==> config.mk <==
export PLATFORM = ihp-sg13g2
export DESIGN_NAME = axi4_lite_master_cmdq
export DESIGN_NICKNAME = d
export VERILOG_FILES = /design/src/rtl/axi4_lite_pkg.sv /design/src/rtl/axi4_lite_timeout_ctr.sv /design/src/rtl/axi4_lite_master_cmdq.sv
export SDC_FILE = /design/constraint.sdc
export NUM_CORES = 1
export LEC_CHECK = 0
export ABC_AREA = 1
export BUFFER_PORTS_ARGS = -buffer_cell sg13g2_buf_2
export CORE_MARGIN = 20
export CORE_UTILIZATION = 30
export DETAILED_ROUTE_END_ITERATION = 8
export GPL_TIMING_DRIVEN = 0
export PLACE_DENSITY = 0.57
export SLEW_MARGIN = 10
export SYNTH_ARGS = -nofsm -noshare
export SYNTH_HDL_FRONTEND = slang
export SYNTH_HIERARCHICAL = 1
export SYNTH_SLANG_ARGS = --single-unit
==> constraint.sdc <==
create_clock -name ACLK -period 4.6 [get_ports ACLK]
set_clock_uncertainty 0.2 [all_clocks]
set_input_delay 1.38 -clock ACLK [delete_from_list [all_inputs] [get_ports ACLK]]
set_output_delay 1.38 -clock ACLK [all_outputs]
set_load 0.005 [all_outputs]
==> src/rtl/axi4_lite_pkg.sv <==
`default_nettype none
// ============================================================================
// axi4_lite_pkg : shared encodings and default widths for the AXI4-Lite master
// Rev 1.0
// ============================================================================
package axi4_lite_pkg;

    localparam int DEF_ADDRESS_WIDTH  = 32;
    localparam int DEF_DATA_WIDTH     = 32;
    localparam int DEF_TIMEOUT_CYCLES = 256;
    localparam int DEF_TO_WIDTH       = 16;

    localparam logic [1:0] AXI_RESP_OKAY   = 2'b00;
    localparam logic [1:0] AXI_RESP_EXOKAY = 2'b01;
    localparam logic [1:0] AXI_RESP_SLVERR = 2'b10;
    localparam logic [1:0] AXI_RESP_DECERR = 2'b11;

    localparam logic [2:0] ENC_IDLE  = 3'd0;
    localparam logic [2:0] ENC_RADDR = 3'd1;
    localparam logic [2:0] ENC_RDATA = 3'd2;
    localparam logic [2:0] ENC_WRITE = 3'd3;
    localparam logic [2:0] ENC_WRESP = 3'd4;

    typedef enum logic [2:0] {
        ST_IDLE  = ENC_IDLE,
        ST_RADDR = ENC_RADDR,
        ST_RDATA = ENC_RDATA,
        ST_WRITE = ENC_WRITE,
        ST_WRESP = ENC_WRESP
    } state_t;

endpackage
`default_nettype wire

==> src/rtl/axi4_lite_timeout_ctr.sv <==
`default_nettype none
// ============================================================================
// axi4_lite_timeout_ctr : clear/enable watchdog, expires at TIMEOUT_CYCLES-1
// Rev 1.0
// ============================================================================
module axi4_lite_timeout_ctr #(
    parameter int TIMEOUT_CYCLES = 256,
    parameter int TO_WIDTH       = 16
) (
    input  logic clk,
    input  logic rst_n,
    input  logic i_clear,
    input  logic i_enable,
    output logic o_expire
);

    // A zero TIMEOUT_CYCLES disables the watchdog entirely.
    localparam bit                  C_ENABLED = (TIMEOUT_CYCLES != 0);
    localparam int                  C_LIMIT_I = C_ENABLED ? (TIMEOUT_CYCLES - 1) : 0;
    localparam logic [TO_WIDTH-1:0] C_LIMIT   = C_LIMIT_I[TO_WIDTH-1:0];

    logic [TO_WIDTH-1:0] r_count;

    assign o_expire = C_ENABLED && i_enable && (r_count == C_LIMIT);

    always_ff @(posedge clk) begin
        if (!rst_n || i_clear) begin
            r_count <= '0;
        end else if (C_ENABLED && i_enable && !o_expire) begin
            r_count <= r_count + TO_WIDTH'(1);
        end
    end

endmodule
`default_nettype wire

==> src/rtl/axi4_lite_master_cmdq.sv <==
`default_nettype none
// ============================================================================
// axi4_lite_master_cmdq : single-outstanding command/response AXI4-Lite master
// Rev 1.0
// ============================================================================
module axi4_lite_master_cmdq
    import axi4_lite_pkg::*;
#(
    parameter int ADDRESS_WIDTH  = DEF_ADDRESS_WIDTH,
    parameter int DATA_WIDTH     = DEF_DATA_WIDTH,
    parameter int TIMEOUT_CYCLES = DEF_TIMEOUT_CYCLES,
    parameter int TO_WIDTH       = DEF_TO_WIDTH
) (
    input  logic                      ACLK,
    input  logic                      ARESETN,
    input  logic                      cmd_valid,
    output logic                      cmd_ready,
    input  logic                      cmd_write,
    input  logic [ADDRESS_WIDTH-1:0]  cmd_addr,
    input  logic [DATA_WIDTH-1:0]     cmd_wdata,
    input  logic [DATA_WIDTH/8-1:0]   cmd_wstrb,
    output logic                      rsp_valid,
    output logic                      rsp_write,
    output logic [DATA_WIDTH-1:0]     rsp_rdata,
    output logic [1:0]                rsp_resp,
    output logic                      rsp_timeout,
    output logic [ADDRESS_WIDTH-1:0]  M_AXI_ARADDR,
    output logic                      M_AXI_ARVALID,
    input  logic                      M_AXI_ARREADY,
    input  logic [DATA_WIDTH-1:0]     M_AXI_RDATA,
    input  logic [1:0]                M_AXI_RRESP,
    input  logic                      M_AXI_RVALID,
    output logic                      M_AXI_RREADY,
    output logic [ADDRESS_WIDTH-1:0]  M_AXI_AWADDR,
    output logic                      M_AXI_AWVALID,
    input  logic                      M_AXI_AWREADY,
    output logic [DATA_WIDTH-1:0]     M_AXI_WDATA,
    output logic [DATA_WIDTH/8-1:0]   M_AXI_WSTRB,
    output logic                      M_AXI_WVALID,
    input  logic                      M_AXI_WREADY,
    input  logic [1:0]                M_AXI_BRESP,
    input  logic                      M_AXI_BVALID,
    output logic                      M_AXI_BREADY
);

    state_t r_state, w_state_nxt;
    logic   r_aw_done, r_w_done, w_aw_done_nxt, w_w_done_nxt;
    logic   w_arvalid_nxt, w_rready_nxt, w_awvalid_nxt, w_wvalid_nxt, w_bready_nxt;
    logic   w_accept, w_ar_hs, w_r_hs, w_aw_hs, w_w_hs, w_b_hs;
    logic   w_wd_enable, w_wd_clear, w_expire;
    logic                  w_rsp_fire, w_rsp_write, w_rsp_timeout;
    logic [DATA_WIDTH-1:0] w_rsp_rdata;
    logic [1:0]            w_rsp_resp;

    assign cmd_ready = (r_state == ST_IDLE);
    assign w_accept  = cmd_ready && cmd_valid;
    assign w_ar_hs   = M_AXI_ARVALID && M_AXI_ARREADY;
    assign w_r_hs    = M_AXI_RVALID  && M_AXI_RREADY;
    assign w_aw_hs   = M_AXI_AWVALID && M_AXI_AWREADY;
    assign w_w_hs    = M_AXI_WVALID  && M_AXI_WREADY;
    assign w_b_hs    = M_AXI_BVALID  && M_AXI_BREADY;

    // Enable excludes the handshake cycle, so a handshake on expiry completes normally.
    assign w_wd_clear  = (r_state != ST_RDATA) && (r_state != ST_WRESP);
    assign w_wd_enable = ((r_state == ST_RDATA) && !w_r_hs) ||
                         ((r_state == ST_WRESP) && !w_b_hs);

    axi4_lite_timeout_ctr #(
        .TIMEOUT_CYCLES (TIMEOUT_CYCLES),
        .TO_WIDTH       (TO_WIDTH)
    ) u_timeout_ctr (
        .clk      (ACLK),
        .rst_n    (ARESETN),
        .i_clear  (w_wd_clear),
        .i_enable (w_wd_enable),
        .o_expire (w_expire)
    );

    always_comb begin
        w_state_nxt   = r_state;
        w_arvalid_nxt = M_AXI_ARVALID;
        w_rready_nxt  = M_AXI_RREADY;
        w_awvalid_nxt = M_AXI_AWVALID;
        w_wvalid_nxt  = M_AXI_WVALID;
        w_bready_nxt  = M_AXI_BREADY;
        w_aw_done_nxt = r_aw_done;
        w_w_done_nxt  = r_w_done;
        w_rsp_fire    = 1'b0;
        w_rsp_write   = 1'b0;
        w_rsp_rdata   = '0;
        w_rsp_resp    = AXI_RESP_OKAY;
        w_rsp_timeout = 1'b0;
        case (r_state)
            ST_IDLE: begin
                if (cmd_valid) begin
                    if (cmd_write) begin
                        w_state_nxt   = ST_WRITE;
                        w_awvalid_nxt = 1'b1;
                        w_wvalid_nxt  = 1'b1;
                        w_aw_done_nxt = 1'b0;
                        w_w_done_nxt  = 1'b0;
                    end else begin
                        w_state_nxt   = ST_RADDR;
                        w_arvalid_nxt = 1'b1;
                    end
                end
            end
            ST_RADDR: begin
                if (w_ar_hs) begin
                    w_arvalid_nxt = 1'b0;
                    w_rready_nxt  = 1'b1;
                    w_state_nxt   = ST_RDATA;
                end
            end
            ST_RDATA: begin
                if (w_r_hs || w_expire) begin
                    w_rready_nxt  = 1'b0;
                    w_state_nxt   = ST_IDLE;
                    w_rsp_fire    = 1'b1;
                    w_rsp_rdata   = w_r_hs ? M_AXI_RDATA : '0;
                    w_rsp_resp    = w_r_hs ? M_AXI_RRESP : AXI_RESP_SLVERR;
                    w_rsp_timeout = !w_r_hs;
                end
            end
            ST_WRITE: begin
                if (w_aw_hs) begin
                    w_awvalid_nxt = 1'b0;
                    w_aw_done_nxt = 1'b1;
                end
                if (w_w_hs) begin
                    w_wvalid_nxt = 1'b0;
                    w_w_done_nxt = 1'b1;
                end
                if (w_aw_done_nxt && w_w_done_nxt) begin
                    w_state_nxt  = ST_WRESP;
                    w_bready_nxt = 1'b1;
                end
            end
            ST_WRESP: begin
                if (w_b_hs || w_expire) begin
                    w_bready_nxt  = 1'b0;
                    w_state_nxt   = ST_IDLE;
                    w_rsp_fire    = 1'b1;
                    w_rsp_write   = 1'b1;
                    w_rsp_resp    = w_b_hs ? M_AXI_BRESP : AXI_RESP_SLVERR;
                    w_rsp_timeout = !w_b_hs;
                end
            end
            default: w_state_nxt = ST_IDLE;
        endcase
    end

    always_ff @(posedge ACLK) begin
        if (!ARESETN) begin
            r_state       <= ST_IDLE;
            r_aw_done     <= 1'b0;
            r_w_done      <= 1'b0;
            M_AXI_ARADDR  <= '0;
            M_AXI_ARVALID <= 1'b0;
            M_AXI_RREADY  <= 1'b0;
            M_AXI_AWADDR  <= '0;
            M_AXI_AWVALID <= 1'b0;
            M_AXI_WDATA   <= '0;
            M_AXI_WSTRB   <= '0;
            M_AXI_WVALID  <= 1'b0;
            M_AXI_BREADY  <= 1'b0;
            rsp_valid     <= 1'b0;
            rsp_write     <= 1'b0;
            rsp_rdata     <= '0;
            rsp_resp      <= AXI_RESP_OKAY;
            rsp_timeout   <= 1'b0;
        end else begin
            r_state       <= w_state_nxt;
            r_aw_done     <= w_aw_done_nxt;
            r_w_done      <= w_w_done_nxt;
            M_AXI_ARVALID <= w_arvalid_nxt;
            M_AXI_RREADY  <= w_rready_nxt;
            M_AXI_AWVALID <= w_awvalid_nxt;
            M_AXI_WVALID  <= w_wvalid_nxt;
            M_AXI_BREADY  <= w_bready_nxt;
            if (w_accept && !cmd_write) begin
                M_AXI_ARADDR <= cmd_addr;
            end
            if (w_accept && cmd_write) begin
                M_AXI_AWADDR <= cmd_addr;
                M_AXI_WDATA  <= cmd_wdata;
                M_AXI_WSTRB  <= cmd_wstrb;
            end
            rsp_valid <= w_rsp_fire;
            if (w_rsp_fire) begin
                rsp_write   <= w_rsp_write;
                rsp_rdata   <= w_rsp_rdata;
                rsp_resp    <= w_rsp_resp;
                rsp_timeout <= w_rsp_timeout;
            end
        end
    end

endmodule
`default_nettype wire

==> results of run 1 <==
## layer usage
layer,vias to the layer above,global-route usage [%]
Metal5,-,0
Metal4,0,0
Metal3,33,12.5
Metal2,2939,16.3
Metal1,3530,-
## tightest hold or removal path: cells and delay by family (launching register included)
family / cells / cell delay, ns
compound gates: 1 / 0.05
flops: 1 / 0.17
buf+inv: 1 / 0.03
## cell usage in the layout (no fill, tap or decap)
master      n
inv_4       1
nand3_1    10
nand2_1   106
tiehi     163
a21oi_2    62
buf_2     256
a21oi_1    85
nor2b_2     1
a22oi_1     4
o21ai_1   108
buf_16     24
xor2_1      1
buf_8      46
inv_2       1
nor2_2      7
nand3b_1    1
nor4_1      1
nand2b_2    1
inv_1     132
nor2b_1    10
buf_4      16
nand2b_1    3
dfrbpq_1  163
nand4_1     1
nor2_1     25
nand2_2     3
nor3_1     12
nor3_2      3
buf_1      54
## path summary, 6_finish.rpt
check	endpoint	slack, ns	start
setup / recovery	rsp_valid$_SDFF_PN0_	1.42	M_AXI_BVALID
hold / removal	M_AXI_ARADDR[10]$_SDFFE_PN0P_	0.08	M_AXI_ARADDR[10]$_SDFFE_PN0P_
setup reg to reg	rsp_valid$_SDFF_PN0_	2.02	r_state[0]$_SDFFE_PN0P_
hold reg to reg	M_AXI_ARADDR[10]$_SDFFE_PN0P_	0.08	M_AXI_ARADDR[10]$_SDFFE_PN0P_
## where the power goes
part           internal (mW)  switching, mW
clock network           1.03          0.483
logic                  0.318          0.367
registers               2.15         0.0598
total                   3.50          0.909
## registers in the layout (all words and copies together), names as in the netlist, 2 cells and up
register               cells
M_AXI_ARADDR              32
M_AXI_AWADDR              32
M_AXI_WDATA               32
rsp_rdata                 32
u_timeout_ctr/r_count     16
M_AXI_WSTRB                4
r_state                    3
rsp_resp                   2
## final cells by class
type,instances,share of cell area [%]
Sequential cell,163,41.5
Multi-Input combinational cell,444,21.8
Timing Repair Buffer,300,13.7
Clock buffer,49,7.83
Tie cell,163,6.15
Buffer,47,5.08
Inverter,131,3.75
Clock inverter,3,0.0850
## kinds of logic after synthesis
logic type | Yosys count | share of synthesized area (%)
AO/OA/AOI/OAI | 259 | 19.4
XOR/XNOR | 1 | 0.104
buffers and inverters | 178 | 12.2
flip-flops | 163 | 57.5
other | 2 | 0.104
AND/OR/NAND/NOR | 184 | 10.7
==> results by group, run 1 <==
Yosys
  • Synth area leader: dfrbpq_1
  • Commonest cells post-synth: dfrbpq_1 (163), inv_1 (129), o21ai_1 (108), nand2_1 (106), a21oi_1 (85)
  • Mapped Avg Cell Area: 17.7 um2
  • Synth cell types: 29
  • Main synth FF type: dfrbpq_1
  • Count leader, synth: dfrbpq_1
  • Post-synth top area share: approximately 57%
  • Top post-synthesis cells by area: dfrbpq_1 (57%), o21ai_1 (7.1%), a21oi_2 (6.5%)
  • Post-synthesis sequential area ratio: between 50 and 60%
  • Yosys warns: 4
  • #FFs+latches synth: between 150 and 200
  • Synthesized area: around 14,000 um2
  • Cells after Synth: about 790

Clock tree
  • CTS root buffer: buf_8
  • CTS tree: done
  • Post-CTS Setup Inserts: 0
  • Clk Latency, worst-skew pair: ~0.37 ns
  • Post-CTS resize count: 0
  • Hold_buf cts: 0
  • TritonCTS Buffers: between 40 and 50
  • Clock sink count: ~160
  • CTS max path bufs: 3
  • Clock-pin slew on the worst setup and hold paths: 0.02 ns
  • # H-tree levels: 5

Route
  • Drt total wl: 35,000 um
  • Detail Route Metal3 WL: 16,800 um
  • DR vias/cell: between 5 and 6
  • Via count: 6,502
  • # DRC: 0
  • Drt first pass iters: 4
  • Metal4 wire length: between 60 and 70 um
  • DRT Metal2 WL: 18,100 um
  • DR top layer: Metal4
  • Post-DRT Antenna Nets: 0
  • Wire per inst: 26.9 um
  • DRT iter0 DRCs: between 150 and 200

Job
  • Max_cap viols: 0

Min path
  • Worst hold path depth: 2
  • Min-Delay Path Class: reg -> reg

Power
  • Pleak: 1750 nW
  • Power Dens Cells: around 230 nW/um2
  • Peak VDD IR: 2840 uV
  • Power consumption: 4.41 mW

Layout
  • Post-Route Utilization: about 42%
  • Finished Layout Cells: 1,300
  • Fillers: ~2,900
  • Number of diodes: 0
  • # nets final: roughly 1,400
  • Sequential cell area: approximately 8000 um2
  • Multi-input gate area: between 4000 and 5000 um2
  • Layout cell share with drive strength beyond 1: about a third
  • Area delta synth->final: 38.4%
  • Final Cell Area: roughly 19,000 um2

Die
  • Height of the die: 255 um
  • Core box area: between 40,000 and 50,000 um2
  • Io pins: between 200 and 300
  • Num tapcells: 0
  • Num rows: between 50 and 60
  • Die ar.: 65,100 um2
  • Die X: about 260 um
  • Initial Utilization: between 30% and 40%

Outcome
  • Failing checks: max-fanout violations
  • Outcome: finished, violations left

Worst setup path
  • CP Max Fanout: 8
  • Worst setup path category: in -> reg
  • Required @ worst endpoint: ~4.7 ns
  • CP Buf/Inv Count: 9
  • Most used cell, CP: inv_1
  • Worst setup SP type: input port
  • Largest stage delay on the critical path: between 0.2 and 0.25 ns
  • Kind of cell adding the most delay to the critical path: simple AND/OR/NAND/NOR gates
  • Critical path depth in cells: 18
  • Worst r2r path cells: 17
  • CP max-delay cell: o21ai_1
  • Setup crit end kind: flip-flop
  • Critical Path AT: 3.24 ns
  • Crit-path cells: buf_2 -> nand2_1 -> inv_1 -> o21ai_1 -> inv_1 -> nor3_1 -> nor2b_1 -> nand2_1 -> inv_1 -> nand2b_1 -> nand2_1 -> nor2b_1 -> buf_4 -> buf_1 -> buf_4 -> buf_1 -> nand2b_1 -> inv_1

Timing
  • Final setup fails: 0
  • RSZ-0062 raised after global routing: no
  • Rel. slew slack: 74.5%
  • Max-fanout violation count: 1
  • TNS Setup: 0 ns
  • Setup ws final: 1.42 ns
  • Worst-Margin Slew: roughly 0.64 ns
  • Fmax achieved: 314 MHz
  • Min Hold Slack: around 0.083 ns
  • Fin. Hold Viols: 0
  • Slew Viols, Final: 0
  • Tmin final: 3.18 ns
  • Final period util: just under 70%

Placement
  • GP Congestion: a little under 0.6
  • Place WS: roughly 1.0 ns
  • Dpl cells: between 1,000 and 1,500
  • Buffers on Ports: approximately 260
  • Dpl cell area: about 18,000 um2
  • Post-detail-place hpwl: 28,400 um

GRT
  • Initial antenna violation count: 0
  • Vias in the first global route: between 7,000 and 8,000
  • Tot GR Track Use: 7.10%
  • First-pass GRT wire length: 51,700 um
  • Grt total ovfl: 0
  • Pin count of the biggest net entering global routing: 17
Note: power is estimated with default switching activity, not from simulation.
==> inputs of run 2 (changes only) <==
ABC_AREA = 0   (was 1)
PLACE_DENSITY = 0.6   (was 0.57)
clock period = 2.9 ns   (was 4.6 ns; I/O delays follow)
==> results by group, run 2 <==
Route
  • DR vias/cell: 4.99 (-0.20%)
  • Post-DRT Antenna Nets: 0 (unchanged)
  • DRT iter0 DRCs: 256 (+33%)
  • Metal4 wire length: 250 um (+270%)
  • Via count: 6,075 (-6.6%)
  • Drt total wl: 33,700 um (-3.6%)
  • Drt first pass iters: 4 (unchanged)
  • # DRC: 0 (unchanged)
  • Detail Route Metal3 WL: 15,100 um (-10%)
  • DRT Metal2 WL: 18,300 um (+1.5%)
  • Wire per inst: 27.7 um (+3.0%)

Yosys
  • #FFs+latches synth: 163 (unchanged)
  • Cells after Synth: 699 (-11%)
  • Synth cell types: 34 (+17%)
  • Post-synthesis sequential area ratio: 60.3% (+2.8 points)
  • Synthesized area: 13,300 um2 (-4.6%)
  • Count leader, synth: dfrbpq_1
  • Mapped Avg Cell Area: 19.0 um2 (+7.4%)
  • Post-synth top area share: 60.3% (+2.8 points)
  • Commonest cells post-synth: dfrbpq_1 (163), nand2_1 (149), a21oi_1 (89), and2_1 (43), inv_1 (40)
  • Yosys warns: 4 (unchanged)
  • Main synth FF type: dfrbpq_1
  • Synth area leader: dfrbpq_1
  • Top post-synthesis cells by area: dfrbpq_1 (60%), nand2_1 (8.2%), a21oi_1 (6.1%)

Timing
  • Max-fanout violation count: 1 (unchanged)
  • RSZ-0062 raised after global routing: no
  • TNS Setup: 0 ns (unchanged)
  • Worst-Margin Slew: 0.349 ns (-0.291 ns)
  • Fmax achieved: 376 MHz
  • Tmin final: 2.66 ns
  • Setup ws final: 0.242 ns (-1.18 ns)
  • Slew Viols, Final: 0 (unchanged)
  • Rel. slew slack: 86.1% (+12 points)
  • Fin. Hold Viols: 0 (unchanged)
  • Final period util: 91.6%
  • Final setup fails: 0 (unchanged)

Power
  • Power consumption: 5.92 mW (+34%)
  • Flop pwr share: 53.3% (+3.2 points)
  • Sw Share: 16.4% (-4.2 points)
  • Pleak: 1620 nW (-7.3%)
  • Power Dens Cells: 318 nW/um2 (+38%)
  • Clk pwr share: 40.6% (+6.2 points)
  • Peak VDD IR: 4050 uV (+43%)
  • Sw power: 0.970 mW (+6.7%)
  • Logic pwr share: 6.1% (-9.4 points)
  • Pint: 4.95 mW (+41%)

Layout
  • Finished Layout Cells: 1,217 (-6.4%)
  • Area delta synth->final: 40.7%
  • # nets final: 1,329 (-5.9%)
  • Most common cell after layout, fill and taps aside: buf_2
  • Number of diodes: 0 (unchanged)
  • Most frequent cells in the layout: buf_2 (266), dfrbpq_1 (163), tiehi (163), nand2_1 (149), a21oi_1 (89)
  • Layout cell share with drive strength beyond 1: 28.9% (-3.5 points)

Worst setup path
  • CP Max Fanout: 8 (unchanged)
  • Kind of cell adding the most delay to the critical path: simple AND/OR/NAND/NOR gates
  • FF-to-FF setup slack: 0.30 ns (-1.72 ns)
  • Crit-path cells: buf_2 -> nand2_1 -> a22oi_1 -> nor2_2 -> nand2b_1 -> nor3_2 -> nand4_1 -> nor2_2 -> a21oi_1 -> nor4_2 -> nor3_2 -> buf_8 -> buf_8 -> buf_1 -> a22oi_1 -> inv_1
  • Worst setup SP type: input port
  • Required @ worst endpoint: 2.95 ns (-1.70 ns)
  • RR Startpoint: r_state[1]$_SDFFE_PN0P_
  • Setup crit end kind: flip-flop
  • CP Buf/Inv Count: 5 (-4)
  • Critical Path AT: 2.71 ns (-0.53 ns)
  • Worst setup path category: in -> reg
  • CP max-delay cell: nand4_1
  • CP startpoint: M_AXI_RVALID
  • Largest stage delay on the critical path: 0.20 ns (-0.02 ns)

Placement
  • Buffers on Ports: 255 (unchanged)
  • Post-detail-place hpwl: 27,300 um (-3.9%)
  • Dpl cells: 1,154 (-7.5%)
  • Place WS: -0.340 ns (-1.37 ns)
  • GP Congestion: 0.556 (-3.7%)

Die
  • Num tapcells: 0 (unchanged)
  • Die ar.: 62,600 um2 (-3.9%)
  • Die X: 250 um (-2.0%)
  • Num rows: 54 (-3.6%)
  • Core box area: 42,800 um2 (-5.7%)
  • Io pins: 256 (unchanged)
  • Height of the die: 250 um (-2.0%)
  • Initial Utilization: 31.0% (+0.36 points)

Min path
  • Min-Delay Path Class: reg -> reg
  • Hold_sp: r_w_done$_SDFFE_PN0P_

Outcome
  • Outcome: finished, violations left
  • Failing checks: max-fanout violations

Clock tree
  • CTS max path bufs: 3 (unchanged)
  • TritonCTS Buffers: 49 (unchanged)
  • Clock sink count: 163 (unchanged)
  • CTS root buffer: buf_8
  • # H-tree levels: 5 (unchanged)
  • Clk Latency, worst-skew pair: 0.37 ns (about the same)
  • Clock-pin slew on the worst setup and hold paths: 0.03 ns (about the same)
  • Hold_buf cts: 0 (unchanged)
  • CTS tree: done

Job
  • Max_cap viols: 0 (unchanged)

GRT
  • Grt total ovfl: 0 (unchanged)
  • Tot GR Track Use: 7.03% (-0.070 points)
  • Initial antenna violation count: 0 (unchanged)
  • Pin count of the biggest net entering global routing: 17 (unchanged)
  • First-pass GRT wire length: 48,500 um (-6.1%)
  • Vias in the first global route: 6,474 (-8.5%)
## run 2: through the flow
| stage | hold slack, ns | util (%) | instance area (um2) |
|---|---|---|---|
| finish | 0.0843 | 43.6 | 18600 |
| global route | 0.109 | 43.6 | 18600 |
| CTS | 0.0867 | 43.3 | 18500 |
| detailed placement | 0.0797 | 39.7 | 17000 |
| global placement | 0.0799 | 39.1 | 16700 |
| floorplan | 0.0616 | - | 14400 |
## run 2: cells by family after synthesis
family,Yosys count,share of synthesized area (%)
AOI/OAI and AO/OA,137,9.94
muxes,37,5.22
DFF,163,60.3
and+or+nand+nor,270,16.9
buffers and inverters,86,7.09
xor gates and xnor gates,4,0.438
other,2,0.110
## run 2: area by class of cell
class | instances | area (um2)
tie | 163 | 1180
sequential | 163 | 7990
clock inverter | 3 | 16.3
inverter | 42 | 232
buffer | 44 | 708
multi-input combinational | 448 | 4320
clock buffer | 49 | 1500
timing repair buffer | 305 | 2690
fill | 2648 | 24200
## run 2: per-layer routing
| layer | track usage [%] | up-vias | share of wire (%) |
|---|---|---|---|
| Metal1 | - | 3341 | - |
| Metal3 | 11.5 | 46 | 45 |
| Metal2 | 17.2 | 2686 | 54 |
| Metal4 | 0.0631 | 2 | 0.74 |
| Metal5 | 0 | - | 0.0059 |
## run 2: what timing repair did
item,4_1_cts,5_1_grt
endpoints found under the setup margin,0,33
setup buffers,0,11
resized for setup,0,4
## run 2: path summary, 6_finish.rpt
kind,to,depth (start not counted)
hold / removal,r_w_done$_SDFFE_PN0P_,2
hold reg to reg,r_w_done$_SDFFE_PN0P_,2
setup / recovery,rsp_rdata[25]$_SDFFE_PN0P_,16
setup reg to reg,rsp_rdata[25]$_SDFFE_PN0P_,17
## run 2: worst min-delay path, stage by stage, from the launching register on
cell      delay, ns
dfrbpq_1       0.17
a21oi_1        0.05
nor2_1         0.03
## run 2: power groups by stage
stage / registers [mW] / clock network, mW / logic, mW
floorplan: 3.18 / 0 / 0.182
global placement: 3.18 / 0 / 0.345
detailed placement: 3.19 / 0 / 0.363
CTS: 3.16 / 2.45 / 0.365
global route: 3.16 / 2.56 / 0.403
finish: 3.16 / 2.40 / 0.361
==> inputs of run 3 (changes only) <==
PLACE_DENSITY = 0.58   (was 0.6)
clock period = 2.5 ns   (was 2.9 ns; I/O delays follow)
==> results by group, run 3 (same netlist as run 2, synthesis figures left out) <==
Layout
  • Layout cell share with drive strength beyond 1: 29.4% (+0.46 points)
  • Fillers: 2,665 (+0.64%)
  • Most frequent cells in the layout: buf_2 (270), dfrbpq_1 (163), tiehi (163), nand2_1 (149), a21oi_1 (89)
  • Finished Layout Cells: 1,215 (-0.16%)
  • Area delta synth->final: 40.6% (about the same)
  • Multi-input gate area: 4320 um2 (unchanged)
  • # nets final: 1,327 (-0.15%)
  • Sequential cell area: 7990 um2 (unchanged)
  • Number of diodes: 0 (unchanged)
  • Most common cell after layout, fill and taps aside: buf_2
  • Final Cell Area: 18,600 um2 (about the same)

Worst setup path
  • Critical Path AT: 2.39 ns (-0.32 ns)
  • Crit-path cells: buf_2 -> nand2_1 -> a22oi_1 -> nor2_2 -> nand2b_1 -> nor3_2 -> nand4_1 -> nor2_2 -> a21oi_1 -> nor3_2 -> nor3_2 -> buf_4 -> buf_8 -> buf_2 -> a22oi_1 -> inv_1
  • Most used cell, CP: nor3_2
  • Worst r2r path cells: 17 (unchanged)
  • Required @ worst endpoint: 2.55 ns (-0.40 ns)
  • Setup crit end kind: flip-flop
  • Worst setup SP type: input port
  • CP Max Fanout: 8 (unchanged)
  • Largest stage delay on the critical path: 0.16 ns (-0.04 ns)
  • FF-to-FF setup slack: 0.16 ns (-0.14 ns)
  • Worst r2r dst: rsp_rdata[16]$_SDFFE_PN0P_
  • CP max-delay cell: nand4_1
  • Worst setup path category: in -> reg
  • RR Startpoint: r_state[2]$_SDFFE_PN0P_

Route
  • DR vias/cell: 4.97 (-0.36%)
  • Post-DRT Antenna Nets: 0 (unchanged)
  • DRT iter0 DRCs: 225 (-12%)
  • Drt total wl: 33,300 um (-1.1%)
  • Drt first pass iters: 4 (unchanged)
  • Via count: 6,043 (-0.53%)
  • # DRC: 0 (unchanged)
  • Wire per inst: 27.4 um (-0.97%)

Clock tree
  • Clock sink count: 163 (unchanged)
  • Clk Latency, worst-skew pair: 0.37 ns (about the same)
  • TritonCTS Buffers: 49 (unchanged)
  • CTS root buffer: buf_8
  • Hold_buf cts: 0 (unchanged)
  • # H-tree levels: 5 (unchanged)
  • CTS tree: done
  • CTS max path bufs: 3 (unchanged)
  • Clock-pin slew on the worst setup and hold paths: 0.02 ns (about the same)

Timing
  • Tmin final: 2.34 ns
  • Max-fanout violation count: 1 (unchanged)
  • Rel. slew slack: 86.1% (about the same)
  • TNS Setup: 0 ns (unchanged)
  • Fin. Hold Viols: 0 (unchanged)
  • Fmax achieved: between 400 and 500 MHz
  • Final setup fails: 0 (unchanged)
  • Slew Viols, Final: 0 (unchanged)
  • Setup ws final: 0.159 ns (-0.0827 ns)
  • Worst-Margin Slew: 0.347 ns (-0.00159 ns)
  • RSZ-0062 raised after global routing: no
  • Final period util: between 90% and 100%

GRT
  • Grt total ovfl: 0 (unchanged)
  • Initial antenna violation count: 0 (unchanged)
  • Pin count of the biggest net entering global routing: 17 (unchanged)
  • Tot GR Track Use: 7.01% (-0.015 points)
  • Vias in the first global route: 6,533 (+0.91%)
  • First-pass GRT wire length: 48,500 um (about the same)

Die
  • Io pins: 256 (unchanged)
  • Num rows: 54 (unchanged)
  • Die ar.: 62,600 um2 (unchanged)
  • Num tapcells: 0 (unchanged)
  • Die X: 250 um (unchanged)
  • Core box area: 42,800 um2 (unchanged)
  • Initial Utilization: 31.0% (unchanged)
  • Height of the die: 250 um (unchanged)

Power
  • Peak VDD IR: 5090 uV (+26%)
  • Pleak: 1610 nW (-0.47%)
  • Power Dens Cells: 368 nW/um2 (+16%)

Min path
  • Min-Delay Path Class: reg -> reg
  • Hold_sp: r_w_done$_SDFFE_PN0P_
  • Worst hold path depth: 2 (unchanged)
  • Hold endpoint: r_w_done$_SDFFE_PN0P_

Outcome
  • Failing checks: max-fanout violations
  • Outcome: finished, violations left

Placement
  • Dpl cell area: 17,000 um2 (unchanged)
  • Place WS: -0.761 ns (-0.421 ns)
  • GP Congestion: 0.552 (-0.68%)
  • Post-detail-place hpwl: 27,000 um (-0.99%)
  • Dpl cells: 1,154 (unchanged)
  • Buffers on Ports: 255 (unchanged)

Job
  • Max_cap viols: 0 (unchanged)
==> run 3: cell count changes in the layout (fill, tap and decap cells not counted), sizes merged <==
cell and delta:
buf -2
==> run 3: what timing repair did <==
item | in CTS | in global routing
pin swaps | 3 | 3
setup buffers | 5 | 4
resized for setup | 3 | 5
endpoints found under the setup margin | 36 | 28
==> run 3: metrics by stage <==
step | hold WS, ns | utilization, % | power [mW]
6_report | 0.0828 | 43.5 | 6.87
2_1_floorplan | 0.0616 | - | 3.90
5_1_grt | 0.101 | 43.5 | 7.10
4_1_cts | 0.0844 | 43.4 | 6.93
3_5_place_dp | 0.0782 | 39.7 | 4.12
3_3_place_gp | 0.0749 | 39.1 | 4.09
==> run 3: critical path: cells and delay by family <==
| kind | cells | cell delay (ns) |
|---|---|---|
| and+or+nand+nor | 8 | 0.93 |
| AOI/OAI and AO/OA | 3 | 0.31 |
| buffers and inverters | 5 | 0.41 |
==> run 3: layout make-up <==
| cell class | instances | share of cell area, % |
|---|---|---|
| timing repair buffer | 303 | 14.4 |
| buffer | 44 | 3.80 |
| sequential | 163 | 42.8 |
| clock inverter | 3 | 0.0876 |
| multi-input combinational | 448 | 23.2 |
| tie | 163 | 6.35 |
| inverter | 42 | 1.25 |
| clock buffer | 49 | 8.07 |
==> run 3: worst max-delay path by stage <==
stage / startpoint / endpoint / slack (ns) / cells after the start
4_1_cts: r_state[1]$_SDFFE_PN0P_ / rsp_rdata[16]$_SDFFE_PN0P_ / 0.03 / 17
2_1_floorplan: M_AXI_RVALID / rsp_rdata[0]$_SDFFE_PN0P_ / 0.05 / 13
3_3_place_gp: M_AXI_RVALID / rsp_rdata[8]$_SDFFE_PN0P_ / -0.55 / 14
3_5_place_dp: M_AXI_RVALID / rsp_rdata[30]$_SDFFE_PN0P_ / -0.76 / 15
5_1_grt: r_state[1]$_SDFFE_PN0P_ / rsp_rdata[10]$_SDFFE_PN0P_ / 0.0009 / 17
6_report: M_AXI_RVALID / rsp_rdata[16]$_SDFFE_PN0P_ / 0.16 / 16
==> run 3: report_power, final <==
group	internal, mW	total (mW)	switching, mW
registers	3.64	3.67	0.0263
clock network	1.90	2.78	0.879
logic	0.208	0.419	0.211
==> run 3: layer usage <==
metal | global-route usage, % | routed length (um)
Metal4 | 0 | 104
Metal2 | 17.1 | 17900
Metal3 | 11.5 | 15300
Metal5 | 0 | 0
